`config.mk`:
```
export PLATFORM = ihp-sg13g2
export DESIGN_NAME = ring4bd_ctrl
export DESIGN_NICKNAME = d
export VERILOG_FILES = /design/src/rtl/ring4bd_ctrl.sv
export SDC_FILE = /design/constraint.sdc
export NUM_CORES = 1
export LEC_CHECK = 0
export BUFFER_PORTS_ARGS = -buffer_cell sg13g2_buf_4
export CAP_MARGIN = 15
export CORE_AREA = 25 25 88 91
export CTS_BUF_LIST = sg13g2_buf_4 sg13g2_buf_8
export DETAILED_ROUTE_END_ITERATION = 10
export DIE_AREA = 0 0 113 116
export GPL_TIMING_DRIVEN = 0
export PLACE_DENSITY = 0.85
export SYNTH_ARGS = -nofsm -noshare
export SYNTH_HDL_FRONTEND = slang
export SYNTH_SLANG_ARGS = --single-unit
```
`constraint.sdc`:
```
create_clock -name clock -period 2.9 [get_ports clock]
set_input_delay 0.145 -clock clock [delete_from_list [all_inputs] [get_ports clock]]
set_output_delay 0.145 -clock clock [all_outputs]
set_load 0.05 [all_outputs]
```
`src/rtl/ring4bd_ctrl.sv`:
```
// rtl/ring4bd_ctrl.sv - command sequencer for a 4-bit bidirectional ring counter
//
// Owns the ring counter's load/data/mod inputs. A command (pattern, direction,
// step count) is loaded into the ring, the ring is let run for exactly the
// requested number of rotations (or fewer on abort), then frozen and its final
// value is reported.
//
// Optional build macro: RING4BD_CTRL_CHECK_EN enables a shadow prediction of
// the ring value and a sticky err flag on any disagreement.
//
// Ports:
//   clock, reset            clock; asynchronous active-low reset
//   cmd_valid/cmd_ready     command handshake (ready only while idle)
//   cmd_pattern/dir/steps   preload value, 0=left 1=right, rotation count
//   abort                   end the current run early (honoured only in RUN)
//   ring_count              ring counter output
//   ring_load/data/mod      ring counter controls
//   busy, done, aborted     run status; done is a one-cycle pulse
//   result                  ring value captured when leaving DONE
//   steps_left              remaining rotations
//   err                     sticky rotation-check error
module ring4bd_ctrl #(
  parameter int STEP_W = 8
) (
  input  logic              clock,
  input  logic              reset,
  input  logic              cmd_valid,
  output logic              cmd_ready,
  input  logic [3:0]        cmd_pattern,
  input  logic              cmd_dir,
  input  logic [STEP_W-1:0] cmd_steps,
  input  logic              abort,
  input  logic [3:0]        ring_count,
  output logic              ring_load,
  output logic [3:0]        ring_data,
  output logic              ring_mod,
  output logic              busy,
  output logic              done,
  output logic              aborted,
  output logic [3:0]        result,
  output logic [STEP_W-1:0] steps_left,
  output logic              err
);

  typedef enum logic [1:0] {IDLE, LOAD, RUN, DONE} state_t;

  localparam logic [STEP_W-1:0] STEP_ONE = {{(STEP_W-1){1'b0}}, 1'b1};

  state_t     state;
  logic [3:0] pat_q;

  // ring_mod doubles as the stored direction of the accepted command.
  always_ff @(posedge clock or negedge reset) begin
    if (!reset) begin
      state      <= IDLE;
      cmd_ready  <= 1'b1;
      busy       <= 1'b0;
      done       <= 1'b0;
      aborted    <= 1'b0;
      result     <= 4'd0;
      steps_left <= '0;
      ring_mod   <= 1'b0;
      pat_q      <= 4'd0;
    end else begin
      done <= 1'b0;
      case (state)
        IDLE: begin
          if (cmd_valid) begin
            pat_q      <= cmd_pattern;
            ring_mod   <= cmd_dir;
            steps_left <= cmd_steps;
            aborted    <= 1'b0;
            busy       <= 1'b1;
            cmd_ready  <= 1'b0;
            state      <= LOAD;
          end
        end
        LOAD: begin
          if (steps_left != '0) begin
            state <= RUN;
          end else begin
            state <= DONE;
            done  <= 1'b1;
            busy  <= 1'b0;
          end
        end
        RUN: begin
          // The ring rotates on this edge regardless, so the count follows it.
          if (steps_left != '0) steps_left <= steps_left - STEP_ONE;
          if (abort || steps_left <= STEP_ONE) begin
            state   <= DONE;
            done    <= 1'b1;
            busy    <= 1'b0;
            aborted <= abort;
          end
        end
        DONE: begin
          // Ring is frozen in DONE, so ring_count is the final value here.
          result    <= ring_count;
          cmd_ready <= 1'b1;
          state     <= IDLE;
        end
        default: state <= IDLE;
      endcase
    end
  end

  // Outside RUN the ring is held by reloading either its own value or the
  // preload pattern.
  always_comb begin
    ring_load = 1'b1;
    ring_data = ring_count;
    case (state)
      LOAD: ring_data = pat_q;
      RUN: begin
        ring_load = 1'b0;
        ring_data = pat_q;
      end
      default: ;
    endcase
  end

`ifdef RING4BD_CTRL_CHECK_EN
  logic [3:0] pred;

  always_ff @(posedge clock or negedge reset) begin
    if (!reset) begin
      pred <= 4'd0;
      err  <= 1'b0;
    end else begin
      if (state == LOAD)
        pred <= pat_q;
      else if (state == RUN)
        pred <= ring_mod ? {pred[0], pred[3:1]} : {pred[2:0], pred[3]};
      if ((state == RUN || state == DONE) && ring_count != pred)
        err <= 1'b1;
    end
  end
`else
  assign err = 1'b0;
`endif

endmodule

```
==> summary.txt, run 1 <==
Clocking
  • Cts bufs inserted: 5
  • Skew-Pair Late Insertion Delay: 0.19 ns
  • Clk pin slew, worst setup/hold paths: 0.04 ns
  • CTS tree: done
  • Clk root buf: buf_4
  • # Post-CTS Setup Buffers: 0
  • Clk buf depth: 2
  • CTS Hold Bufs: 0
  • TritonCTS Sinks: 23
  • Post-CTS sizing: 0
  • H-tree depth: 2

Routing
  • Routed Antenna Nets: 0
  • Average wire per standard cell: roughly 29 um
  • Router iterations before antenna repair: 4
  • Initial DRC Count: 73
  • Number of vias per cell: slightly above 6
  • Number of remaining DRC errors: 0
  • Aggregate routed wire length: 4.91 mm
  • Via count: around 1,100

Timing
  • Hold WS: ~0.15 ns
  • Final WS setup: 1.24 ns
  • Actual slew at the worst max-slew pin: around 0.24 ns
  • Slew margin rel.: 0.902
  • Pins Over Slew Limit: 0
  • Fmax: between 600 and 700 MHz
  • RSZ-0062 raised after global routing: false
  • Setup violators final: 0
  • Final hold viol count: 0
  • Max-fanout violation count: 0
  • Clock Skews: approximately 0.0029 ns
  • Fin crit share: 0.571
  • Sum Neg Setup Slack: 0 ns
  • Final min period: 1.66 ns

Critical path
  • Setup slack, reg-to-reg: roughly 1.5 ns
  • Element type at the critical path start: flop
  • Critical Path Max Stage Delay: approximately 0.24 ns
  • Crit path max fanout: 8
  • Crit-path cells: nor2b_1 > buf_2 > buf_1 > inv_2 > buf_1 > nand2_2 > mux2_1 > buf_4
  • WP data required: between 2 and 3 ns
  • Most Frequent Cell on Critical Path: buf_1
  • Endpoint class of the critical path: output port
  • Slowest stage cell, crit path: dfrbpq_1
  • CP arrival: between 1.5 and 2 ns
  • Crit Path Class: flop to output port

GRT
  • Grt Metal4 use: 0
  • Busiest grt layer: Metal2
  • Congestion Overflow GR: 0
  • Vias in the first global route: about 1,100
  • Largest net degree at the start of global routing: 9
  • Metal3 Track Usage GR: 0.0896
  • Metal2 GRT Util: 0.125
  • GRT Total Usage: 0.0528
  • Global-route wire length before repair: about 7.6 mm
  • Initial antenna violation count: 0

Die
  • FP Rows: 17
  • Die area: ~13,000 um2
  • Tap cells: 0
  • Initial Util: 0.524
  • Chip Width: approximately 110 um
  • I/O Pins: between 40 and 50
  • Vert. Die Dim: 116 um
  • CORE AREA: between 4000 and 5000 um2

Placement
  • Placed inst area: 2770 um2
  • IO Port Bufs: 42
  • Final GP Congestion: 0.547
  • Placed cells: 163
  • Pre-CTS setup slack: around 1.5 ns
  • Hpwl dp: around 4 mm

Finish
  • Area Overhead vs Synth: 35.5%
  • # diodes: 0
  • Layout cell share with drive strength beyond 1: 0.325
  • Final nets: 191
  • Post-Layout Cell Count: ~170
  • Final Cell Area: about 2800 um2

Power and ir drop
  • Leakage Power: ~0.096 uW
  • Switching Fraction: 0.379
  • Pwr Density: just under 600 nW/um2
  • NetSw: 631 uW
  • Clk network pwr share: 0.080
  • Int Power: ~1000 uW
  • Combinational fraction of design power: 0.474
  • Sequential Power Share: 0.446
  • Peak supply drop: 2.00 mV

Yosys
  • Ys flop type: dfrbpq_1
  • Count leader, synth: dfrbpq_1
  • Synth top cells by count: dfrbpq_1, mux2_1, nor2_1
  • Synth Instances: 113
  • Avg Inst Size Synth: 18.6 um2
  • Syn Nets: around 130
  • Yosys top cell area share: 0.536
  • Yosys warning count: 1
  • Synth Cell Area: approximately 2100 um2
  • Yosys reg bits: 23
  • Synth area leader: dfrbpq_1
  • Dominant cells by area after synthesis: dfrbpq_1, mux2_1, nor2_1
  • Count of different cell masters after synthesis: 26
  • Sequential area share after synthesis: 0.536

Flow run
  • Max_cap viols: 0

Hold path
  • Hold Crit Class: input pin to flop

Status
  • Status: finished clean
layout by cell type (no fill, tap or decap), types with 3 or more instances in the layout:
cell and n:
buf_4 47, dfrbpq_1 23, mux2_1 14, nor2_1 9
buf_1 9, inv_1 7, nand2_1 7, o21ai_1 7
a22oi_1 6, a21oi_1 5, nor2b_1 3, nor3_1 3
or2_1 3, and2_1 3, nand4_1 3, a221oi_1 3
sequential cells by signal, summed over array words and instances (netlist names):
signal and cells:
steps_left 8, pat_q 4, result 4, state 2, aborted 1, busy 1
cmd_ready 1, done 1, ring_mod 1
logic make-up after synthesis:
kind of cell / share of synthesized area
buffers and inverters: 0.0311
XOR/XNOR: 0.00691
AO/OA/AOI/OAI: 0.116
AND/OR/NAND/NOR: 0.186
multiplexers: 0.121
flip-flops: 0.536
other: 0.00345
power by group through the flow:
stage | Combinational (uW) | Sequential, uW | Clock (uW)
final | 789 | 743 | 132
after floorplan | 347 | 891 | 0
after detailed placement | 791 | 749 | 0
after CTS | 796 | 744 | 135
after global routing | 845 | 760 | 148
after global placement | 766 | 740 | 0
critical path, delay by kind of cell (launching register included):
kind / cells / cell delay (ns)
buffers and inverters: 5 / 0.64
and+or+nand+nor: 2 / 0.26
muxes: 1 / 0.19
DFF: 1 / 0.24
routing by layer:
metal   wire (um)  share of wire
Metal5          0              0
Metal4        154          0.031
Metal3       2490           0.51
Metal2       2270           0.46
worst paths after layout:
kind / start / endpoint / cells after the start
min in group asynchronous: reset / state[0] / 2
hold / removal: ring_count[2] / result[2] / 2
setup reg to reg: state[1] / steps_left[2] / 8
hold reg to reg: cmd_ready / cmd_ready / 1
max in group asynchronous: reset / result[1] / 3
setup / recovery: state[1] / ring_data[2] / 8
final cells by class:
class,count,area (um2)
Fill cell,180,1160
Sequential cell,23,1130
Multi-Input combinational cell,79,902
Timing Repair Buffer,50,668
Clock buffer,5,72.6
Inverter,7,39.9
Buffer,3,25.4
Tie cell,1,7.26
Clock inverter,1,5.44
stage by stage:
| step | util | total power, uW |
|---|---|---|
| CTS | 0.710 | 1670 |
| detailed placement | 0.690 | 1540 |
| global placement | 0.676 | 1510 |
| global route | 0.710 | 1750 |
| finish | 0.710 | 1660 |
| floorplan | - | 1240 |
No activity file was read; power rests on OpenSTA's default activity.
==> run 2, diff against run 1 <==
CORE_AREA = not set   (was 25 25 88 91)
CORE_MARGIN = 25   (was not set)
CORE_UTILIZATION = 52   (was not set)
DIE_AREA = not set   (was 0 0 113 116)
PLACE_DENSITY = 0.83   (was 0.85)
clock period = 1.66 ns   (was 2.9 ns; I/O delays follow)
==> run 2 against run 1 <==
Die area is 1.6% lower; register-to-register slack worse by 1.2 ns; clock-buffer cell count stayed put; design area stayed put; non-clock buffer count stayed put; critical path type unchanged; sequential cell count stayed put.
==> summary.txt, run 2 (same netlist as run 1, synthesis figures left out) <==
Critical path
  • R2R Path End: steps_left[2]
  • Crit path launch: state[1]
  • Crit path max fanout: 8 (unchanged)
  • Endpoint class of the critical path: output port
  • Worst R2R Start: state[1]
  • Worst setup endpoint: ring_data[1]
  • Reg2reg path depth: 8 (unchanged)
  • CP arrival: 1.46 ns (-0.05 ns)
  • WP data required: 1.58 ns (-1.18 ns)
  • Element type at the critical path start: flop
  • Crit Path Class: flop to output port
  • Setup slack, reg-to-reg: 0.29 ns (-1.21 ns)

Routing
  • Routed Antenna Nets: 0 (unchanged)
  • Number of remaining DRC errors: 0 (unchanged)
  • Router iterations before antenna repair: 4 (unchanged)
  • Number of vias per cell: 6.00 (-3.7%)
  • Metal3 routed WL: 1.89 mm (-24%)
  • Via count: 1,014 (-3.7%)
  • DR WL Metal4: 175 um (+14%)
  • Aggregate routed wire length: 4.94 mm (+0.61%)
  • Metal2 WL: 2.87 mm (+27%)
  • Average wire per standard cell: 29.2 um (+0.61%)
  • Initial DRC Count: 111 (+52%)

Clocking
  • Skew-Pair Late Insertion Delay: 0.19 ns (about the same)
  • Clk root buf: buf_4
  • H-tree depth: 2 (unchanged)
  • CTS tree: done
  • # Post-CTS Setup Buffers: 0 (unchanged)
  • Post-CTS sizing: 0 (unchanged)
  • Clk buf depth: 2 (unchanged)
  • TritonCTS Sinks: 23 (unchanged)
  • Clk pin slew, worst setup/hold paths: 0.04 ns (about the same)
  • CTS Hold Bufs: 0 (unchanged)
  • Cts bufs inserted: 5 (unchanged)

Die
  • I/O Pins: 44 (unchanged)
  • CORE AREA: 3800 um2 (-5.2%)
  • Vert. Die Dim: 114 um (-2.1%)
  • Tap cells: 0 (unchanged)
  • Initial Util: 0.552 (+0.0285)
  • Chip Width: 114 um (+0.50%)
  • FP Rows: 16 (-1)
  • Die area: 12,900 um2 (-1.6%)

Timing
  • RSZ-0062 raised after global routing: false
  • Setup violators final: 0 (unchanged)
  • Actual slew at the worst max-slew pin: 0.244 ns (-0.000936 ns)
  • Max-fanout violation count: 0 (unchanged)
  • Fin crit share: 0.928
  • Clock Skews: 0.00479 ns (+0.00194 ns)
  • Pins Over Slew Limit: 0 (unchanged)
  • Sum Neg Setup Slack: 0 ns (unchanged)
  • Slew margin rel.: 0.903 (about the same)
  • Final min period: roughly 1.5 ns
  • Fmax: 649 MHz
  • Final hold viol count: 0 (unchanged)

Status
  • Status: finished clean

Finish
  • Largest regs: steps_left (8), pat_q (4), result (4)
  • # diodes: 0 (unchanged)
  • Layout cell share with drive strength beyond 1: 0.325 (unchanged)
  • Layout fillers: 166 (-7.8%)
  • Most frequent cells in the layout: buf_4, dfrbpq_1, mux2_1
  • Area Overhead vs Synth: 35.5% (unchanged)
  • Most common cell after layout, fill and taps aside: buf_4
  • Final nets: 191 (unchanged)
  • Most flop-heavy register: steps_left
  • Post-Layout Cell Count: 169 (unchanged)
  • Largest register FFs: 8 (unchanged)

Placement
  • Hpwl dp: 4.05 mm (+1.2%)
  • IO Port Bufs: 42 (unchanged)
  • Placed cells: 163 (unchanged)
  • Final GP Congestion: 0.497 (-9.2%)

GRT
  • Global-route wire length before repair: 7.58 mm (+0.19%)
  • Largest net degree at the start of global routing: 9 (unchanged)
  • GRT Total Usage: 0.0563 (+0.00351)
  • Congestion Overflow GR: 0 (unchanged)
  • Vias in the first global route: 1,069 (-0.83%)
  • Initial antenna violation count: 0 (unchanged)

Power and ir drop
  • Sequential Power Share: 0.446 (about the same)
  • Pwr Density: 1020 nW/um2 (+75%)
  • Combinational fraction of design power: 0.475 (about the same)
  • Peak supply drop: 5.84 mV (+190%)
  • NetSw: 1100 uW (+75%)
  • Clk network pwr share: 0.079 (about the same)
  • Switching Fraction: 0.380 (about the same)
  • Int Power: 1800 uW (+75%)
  • Leakage Power: 0.0822 uW (-14%)

Flow run
  • Max_cap viols: 0 (unchanged)

Hold path
  • Hold Crit Class: input pin to flop
run 2: cell counts in the layout (fill, tap and decap cells not counted):
No cell type changed its count.
run 2: worst min-delay path by stage:
stage,start,to,slack (ns),depth (start not counted)
floorplan,reset,aborted,0.18,0
CTS,cmd_steps[1],steps_left[1],0.08,3
global route,cmd_pattern[3],pat_q[3],0.07,2
detailed placement,cmd_steps[2],steps_left[2],0.27,3
finish,cmd_steps[1],steps_left[1],0.08,3
global placement,cmd_steps[2],steps_left[2],0.27,3
run 2: routing by layer:
layer	vias to the layer above	share of wire	GRT usage
Metal2	447	0.58	0.162
Metal4	0	0.035	0
Metal5	-	0	0
Metal1	535	-	-
Metal3	32	0.38	0.0742
run 2: power by group through the flow:
stage / Clock, uW / Sequential [uW] / Combinational [uW]
after detailed placement: 0 / 1310 / 1390
after floorplan: 0 / 1560 / 606
after CTS: 231 / 1300 / 1390
after global routing: 252 / 1330 / 1470
after global placement: 0 / 1290 / 1330
final: 230 / 1300 / 1380
run 2: area by class of cell:
| type | count | area (um2) | share of cell area |
|---|---|---|---|
| buffer | 3 | 25.4 | 0.00892 |
| clock buffer | 5 | 72.6 | 0.0255 |
| clock inverter | 1 | 5.44 | 0.00191 |
| inverter | 7 | 39.9 | 0.0140 |
| multi-input combinational | 79 | 902 | 0.317 |
| sequential | 23 | 1130 | 0.396 |
| tie | 1 | 7.26 | 0.00255 |
| timing repair buffer | 50 | 668 | 0.235 |
run 2: through the flow:
stage | hold slack, ns | cell area (um2) | util | worst slack [ns] | total power, uW
CTS | 0.0786 | 2850 | 0.749 | 0.127 | 2920
detailed placement | 0.275 | 2770 | 0.728 | 0.353 | 2690
finish | 0.0761 | 2850 | 0.749 | 0.119 | 2910
floorplan | 0.180 | 2100 | - | 0.551 | 2160
global placement | 0.266 | 2710 | 0.713 | 0.525 | 2620
global route | 0.0697 | 2850 | 0.749 | 0.0175 | 3050
run 2: worst max-delay path, cell delays in order (launching register included):
cell and delay (ns):
dfrbpq_1 0.23, nor2b_1 0.13, buf_2 0.10, buf_1 0.17
inv_2 0.06, buf_1 0.17, nand2_2 0.11, mux2_1 0.18
buf_4 0.11
